==> config.mk <==
export PLATFORM = ihp-sg13g2
export DESIGN_NAME = sof_tap_scanner_flat
export DESIGN_NICKNAME = d
export VERILOG_FILES = /design/src/rtl/sof_tap_scanner_if.sv /design/src/rtl/sof_tap_scanner.sv /design/src/flat_wrapper.sv
export SDC_FILE = /design/constraint.sdc
export NUM_CORES = 1
export LEC_CHECK = 0
export BUFFER_PORTS_ARGS = -buffer_cell sg13g2_buf_2
export CAP_MARGIN = 20
export CORE_MARGIN = 22
export CORE_UTILIZATION = 58
export DETAILED_ROUTE_END_ITERATION = 7
export PLACE_DENSITY_LB_ADDON = 0.1
export SYNTH_ARGS = -nofsm -noshare
export SYNTH_HDL_FRONTEND = slang
export SYNTH_SLANG_ARGS = --single-unit
==> constraint.sdc <==
create_clock -name clock -period 1.7 [get_ports clock]
set_input_delay 0.17 -clock clock [delete_from_list [all_inputs] [get_ports clock]]
set_output_delay 0.17 -clock clock [all_outputs]
set_load 0.005 [all_outputs]
==> src/rtl/sof_tap_scanner_if.sv <==
// rtl/sof_tap_scanner_if.sv - control/status bundle between the aligner controller and the tap scanner
interface sof_tap_scanner_if;
  logic       enable;
  logic       sof_aligned;
  logic       force_tap_en;
  logic [3:0] force_tap;
  logic       relock_req;
  logic [3:0] tap;
  logic       locked;
  logic       scan_fail;
  logic [7:0] relock_cnt;
  logic [1:0] state;

  // Driver side: supplies the control inputs and observes the scanner status
  modport master (
    output enable, sof_aligned, force_tap_en, force_tap, relock_req,
    input  tap, locked, scan_fail, relock_cnt, state
  );

  // Scanner side
  modport slave (
    input  enable, sof_aligned, force_tap_en, force_tap, relock_req,
    output tap, locked, scan_fail, relock_cnt, state
  );
endinterface

==> src/rtl/sof_tap_scanner.sv <==
// rtl/sof_tap_scanner.sv - SOF tap sweep, lock detection and loss-of-lock rescan FSM
module sof_tap_scanner #(
  parameter int SETTLE_CYCLES = 4,
  parameter int LOCK_COUNT    = 8,
  parameter int ERR_THRESH    = 2
) (
  input  logic               clock,
  input  logic               reset_i,
  sof_tap_scanner_if.slave   bus
);

  typedef enum logic [1:0] {
    IDLE   = 2'd0,
    SETTLE = 2'd1,
    CHECK  = 2'd2,
    LOCKED = 2'd3
  } state_t;

  localparam logic [3:0] SETTLE_LAST = 4'(SETTLE_CYCLES - 1);
  localparam logic [7:0] LOCK_LAST   = 8'(LOCK_COUNT - 1);
  localparam logic [7:0] ERR_LAST    = 8'(ERR_THRESH - 1);

  state_t     state_q, state_d;
  logic [3:0] tap_q, tap_d;
  logic [3:0] settle_q, settle_d;
  logic [7:0] good_q, good_d;
  logic [7:0] err_q, err_d;
  logic [4:0] tries_q, tries_d;
  logic       fail_q, fail_d;
  logic [7:0] relock_q, relock_d;
  logic [7:0] relock_inc;
  logic       locked_q;
  logic [1:0] rst_sync;
  logic       rst_core;

  // Reset asserts at once but releases only after two clean clock edges
  always_ff @(posedge clock or posedge reset_i) begin
    if (reset_i) rst_sync <= 2'b11;
    else         rst_sync <= {rst_sync[0], 1'b0};
  end

  assign rst_core   = rst_sync[1];
  assign relock_inc = (relock_q == 8'hFF) ? relock_q : relock_q + 8'd1;

  // Next-state and counter logic, evaluated in input-priority order
  always_comb begin
    state_d  = state_q;
    tap_d    = tap_q;
    settle_d = settle_q;
    good_d   = good_q;
    err_d    = err_q;
    tries_d  = tries_q;
    fail_d   = fail_q;
    relock_d = relock_q;

    if (!bus.enable) begin
      state_d  = IDLE;
      tap_d    = 4'd0;
      settle_d = 4'd0;
      good_d   = 8'd0;
      err_d    = 8'd0;
      tries_d  = 5'd0;
      fail_d   = 1'b0;
    end else if (bus.force_tap_en) begin
      if (state_q == LOCKED) relock_d = relock_inc;
      state_d  = SETTLE;
      tap_d    = bus.force_tap;
      settle_d = 4'd0;
      good_d   = 8'd0;
      err_d    = 8'd0;
    end else begin
      case (state_q)
        IDLE: begin
          state_d  = SETTLE;
          settle_d = 4'd0;
        end
        SETTLE: begin
          if (settle_q == SETTLE_LAST) begin
            state_d  = CHECK;
            settle_d = 4'd0;
            good_d   = 8'd0;
          end else begin
            settle_d = settle_q + 4'd1;
          end
        end
        CHECK: begin
          if (bus.sof_aligned) begin
            if (good_q == LOCK_LAST) begin
              state_d = LOCKED;
              fail_d  = 1'b0;
              tries_d = 5'd0;
              err_d   = 8'd0;
            end else begin
              good_d = good_q + 8'd1;
            end
          end else begin
            state_d  = SETTLE;
            tap_d    = tap_q + 4'd1;
            settle_d = 4'd0;
            good_d   = 8'd0;
            if (tries_q == 5'd15) begin
              tries_d = 5'd0;
              fail_d  = 1'b1;
            end else begin
              tries_d = tries_q + 5'd1;
            end
          end
        end
        LOCKED: begin
          if (bus.relock_req || (!bus.sof_aligned && err_q == ERR_LAST)) begin
            state_d  = SETTLE;
            tap_d    = tap_q + 4'd1;
            settle_d = 4'd0;
            err_d    = 8'd0;
            relock_d = relock_inc;
          end else if (!bus.sof_aligned) begin
            err_d = err_q + 8'd1;
          end else begin
            err_d = 8'd0;
          end
        end
        default: state_d = IDLE;
      endcase
    end
  end

  // State and counter registers
  always_ff @(posedge clock or posedge rst_core) begin
    if (rst_core) begin
      state_q  <= IDLE;
      tap_q    <= 4'd0;
      settle_q <= 4'd0;
      good_q   <= 8'd0;
      err_q    <= 8'd0;
      tries_q  <= 5'd0;
      fail_q   <= 1'b0;
      relock_q <= 8'd0;
      locked_q <= 1'b0;
    end else begin
      state_q  <= state_d;
      tap_q    <= tap_d;
      settle_q <= settle_d;
      good_q   <= good_d;
      err_q    <= err_d;
      tries_q  <= tries_d;
      fail_q   <= fail_d;
      relock_q <= relock_d;
      locked_q <= (state_d == LOCKED);
    end
  end

  assign bus.tap        = tap_q;
  assign bus.locked     = locked_q;
  assign bus.scan_fail  = fail_q;
  assign bus.relock_cnt = relock_q;
  assign bus.state      = state_q;

endmodule

==> src/flat_wrapper.sv <==
// flat-port wrapper written by rule: the top's interface ports become plain ports
module sof_tap_scanner_flat 
#(
  parameter int SETTLE_CYCLES = 4,
  parameter int LOCK_COUNT    = 8,
  parameter int ERR_THRESH    = 2
)
  (clock, reset_i, bus_enable, bus_sof_aligned, bus_force_tap_en, bus_force_tap, bus_relock_req, bus_tap, bus_locked, bus_scan_fail, bus_relock_cnt, bus_state);
  sof_tap_scanner_if bus_i ();
  input  logic clock;
  input  logic reset_i;
  input wire logic [$bits(bus_i.enable)-1:0] bus_enable;
  input wire logic [$bits(bus_i.sof_aligned)-1:0] bus_sof_aligned;
  input wire logic [$bits(bus_i.force_tap_en)-1:0] bus_force_tap_en;
  input wire logic [$bits(bus_i.force_tap)-1:0] bus_force_tap;
  input wire logic [$bits(bus_i.relock_req)-1:0] bus_relock_req;
  output wire logic [$bits(bus_i.tap)-1:0] bus_tap;
  output wire logic [$bits(bus_i.locked)-1:0] bus_locked;
  output wire logic [$bits(bus_i.scan_fail)-1:0] bus_scan_fail;
  output wire logic [$bits(bus_i.relock_cnt)-1:0] bus_relock_cnt;
  output wire logic [$bits(bus_i.state)-1:0] bus_state;
  assign bus_i.enable = bus_enable;
  assign bus_i.sof_aligned = bus_sof_aligned;
  assign bus_i.force_tap_en = bus_force_tap_en;
  assign bus_i.force_tap = bus_force_tap;
  assign bus_i.relock_req = bus_relock_req;
  assign bus_tap = bus_i.tap;
  assign bus_locked = bus_i.locked;
  assign bus_scan_fail = bus_i.scan_fail;
  assign bus_relock_cnt = bus_i.relock_cnt;
  assign bus_state = bus_i.state;
  sof_tap_scanner #(.SETTLE_CYCLES(SETTLE_CYCLES), .LOCK_COUNT(LOCK_COUNT), .ERR_THRESH(ERR_THRESH)) u_core (.clock(clock), .reset_i(reset_i), .bus(bus_i));
endmodule
==> results_dict.tcl <==
set metrics [dict create \
    status "finished clean" \
    first_iter_violations 50 \
    netlist_instances 241 \
    drive_above_1_share 0.125 \
    grt_use_metal2 0.158 \
    fmax_ghz 0.712 \
    n_tap_cell 0 \
    worstPathRequired_ps 1810 \
    ys_types 26 \
    die_w_microns 127 \
    cts_buffers 9 \
    drc 0 \
    seq_area_frac_synth 0.524 \
    post_cts_resized 0 \
    ant_nets 0 \
    fp.coreArea_sq_mm 0.00659 \
    power_leakage_nw 152 \
    min_path_type "primary input to flip-flop" \
    ys_warn_count 1 \
    tritoncts "done" \
    cp_max_fo 6 \
    rsz0062_at_grt "no" \
    grtUsagemetal3 0.0951 \
    dpl_worst_slack_ps 274 \
    period_share 0.826 \
    grt_max_degree 9 \
    finalPower_mw 1.89 \
    die_h_microns 127 \
    dpl.hpwl_mm 5.07 \
    die_area_sq_mm 0.0162 \
    grt_pass1_wl_mm 11.0 \
    worstPathArrival_ps 1520 \
    skew_ps 5.49 \
    grt.busiest_layer "Metal2" \
    ioPinCount 26 \
    finalSetupTns_ps 0 \
    p_per_area_mw_per_mm2 423 \
    clkSlewWorstSetupHoldPaths_ps 50 \
    finalHoldViolCount 0 \
    crit_chain "nor4_2 -> nand3_1 -> a221oi_1 -> nand4_1 -> xnor2_1" \
    setup_violations 0 \
    wire_per_inst_microns 23.2 \
    cts_setup_buffers 0 \
    ys_seq_elements 43 \
    diodes 0 \
    slowest_stage "a221oi_1" \
    layout_setup_ws_ps 296 \
    worstMarginPinSlew_ps 543 \
    grt_overflow 0 \
    holdWs_ps 138 \
    grt_pass1_vias 1874 \
    startpoint_type "flip-flop" \
    synth_nets 251 \
    path_class "flip-flop to flip-flop" \
    vias 1802 \
    syn_area_sq_mm 0.00402 \
    first_pass_iters 4 \
    gp_routability_congestion 0.499 \
    dp_cells 274 \
    hold_buffers 0 \
    post-route-util 0.677 \
    numPortBuffers 25 \
    post-route-min-period_ps 1400 \
    drv_fanout 0 \
    crit_path_end_kind "flip-flop" \
    vdd_drop_max_mv 5.82 \
    antenna_found_initial 0 \
    postLayoutCellArea_sq_mm 0.00446 \
    multiInputGateArea_sq_mm 0.00180 \
    syn_area_per_cell_sq_um 16.7 \
    rows 21 \
    slew_headroom 0.784 \
    root_buffer "buf_4" \
    synth_top_area_frac 0.524 \
    maxCapViolCount 0 \
    synth_area_leaders "dfrbpq_1 (52%), o21ai_1 (6.1%), a21o_1 (5.7%), nand2_1 (4.0%), nand3_1 (3.6%)" \
    area.sequential_sq_mm 0.00211 \
    nFillCells 329 \
    grt_use_metal4 0 \
    initial_core_util 0.610 \
    max_stage_delay_ps 400 \
    cts.sinks 43 \
    area_growth_pct 11.1 \
    htreeDepth 3 \
    wirelength_mm 6.69 \
    clk_path_buf_depth 2 \
    fin_cells 288 \
    insertion_delay_ps 230 \
    placed_area_sq_mm 0.00431 \
    viasPerCell 6.26 \
    drv_slew 0 \
    grtUsageTotal 0.0612 \
    yosysTopAreaCell "dfrbpq_1" \
    fin_nets 295 \
]
where the power goes:
group          internal [mW]  switching, mW
sequential              1.38        0.00789
combinational         0.0257         0.0421
clock                  0.203          0.232
total                   1.61          0.282
layer usage:
metal / wire, microns / part of all wire
Metal2: 3620 / 0.54
Metal3: 2990 / 0.45
Metal4: 82 / 0.012
Metal5: 0 / 0
cells in the mapped netlist:
cell type and count:
or4_1 3, inv_1 12, xnor2_1 9, xor2_1 2, dfrbpq_1 43, or2_1 2
nor2_1 13, and3_1 3, a221oi_1 4, nor4_2 1, nand2_1 22, a21o_1 18
nor3_1 13, and4_1 3, nand2b_1 8, tiehi 1, or3_1 2, o21ai_1 27
a21oi_1 12, buf_1 5, a22oi_1 4, mux2_1 1, nor2b_1 6, and2_1 7
nand4_1 4, nand3_1 16
state kept, by name (all words and copies together), names as in the netlist:
| signal | cells |
|---|---|
| u_core.settle_q | 4 |
| u_core.bus.scan_fail | 1 |
| u_core.rst_sync | 2 |
| u_core.bus.state | 2 |
| u_core.bus.locked | 1 |
| u_core.tries_q | 5 |
| u_core.bus.relock_cnt | 8 |
| u_core.err_q | 8 |
| u_core.good_q | 8 |
| u_core.bus.tap | 4 |
critical path: cells and delay by family (launching register included):
| family | cells | cell delay [ps] |
|---|---|---|
| AO/OA/AOI/OAI | 1 | 400 |
| flip-flops | 1 | 230 |
| XOR/XNOR | 1 | 120 |
| AND/OR/NAND/NOR | 3 | 540 |
worst paths after layout:
path | from | to | slack (ps) | cells past startpoint
min reg2reg | u_core.rst_sync[0] | u_core.rst_sync[1] | 200 | 0
max in group asynchronous | u_core.rst_sync[1] | u_core.bus.relock_cnt[7] | 830 | 2
min | bus_enable | u_core.bus.state[0] | 140 | 3
max reg2reg | u_core.err_q[4] | u_core.bus.relock_cnt[3] | 300 | 5
max | u_core.err_q[4] | u_core.bus.relock_cnt[3] | 300 | 5
min in group asynchronous | reset_i | u_core.rst_sync[0] | 170 | 2
layout make-up:
type,count,area share
Clock buffer,9,0.0293
Clock inverter,5,0.00610
Inverter,12,0.0146
Multi-Input combinational cell,180,0.404
Sequential cell,43,0.472
Tie cell,1,0.00163
Timing Repair Buffer,38,0.0724
cells by family after synthesis:
kind of cell,Yosys count,share of synthesized area
AO/OA/AOI/OAI,65,0.170
XOR/XNOR,11,0.0397
flip-flops,43,0.524
AND/OR/NAND/NOR,103,0.234
other,1,0.00181
multiplexers,1,0.00451
buffers and inverters,17,0.0253
cell usage in the layout (no fill, tap or decap), types with 6 or more instances in the layout:
cell type | synthesis | layout
dfrbpq_1 | 43 | 43
o21ai_1 | 27 | 27
buf_2 | 0 | 26
nand2_1 | 22 | 22
a21o_1 | 18 | 18
inv_1 | 12 | 17
nand3_1 | 16 | 16
nor3_1 | 13 | 13
nor2_1 | 13 | 13
a21oi_1 | 12 | 12
buf_1 | 5 | 12
xnor2_1 | 9 | 9
buf_4 | 0 | 9
nand2b_1 | 8 | 8
and2_1 | 7 | 7
nor2b_1 | 6 | 6
Power figures use the tool's default switching activity.
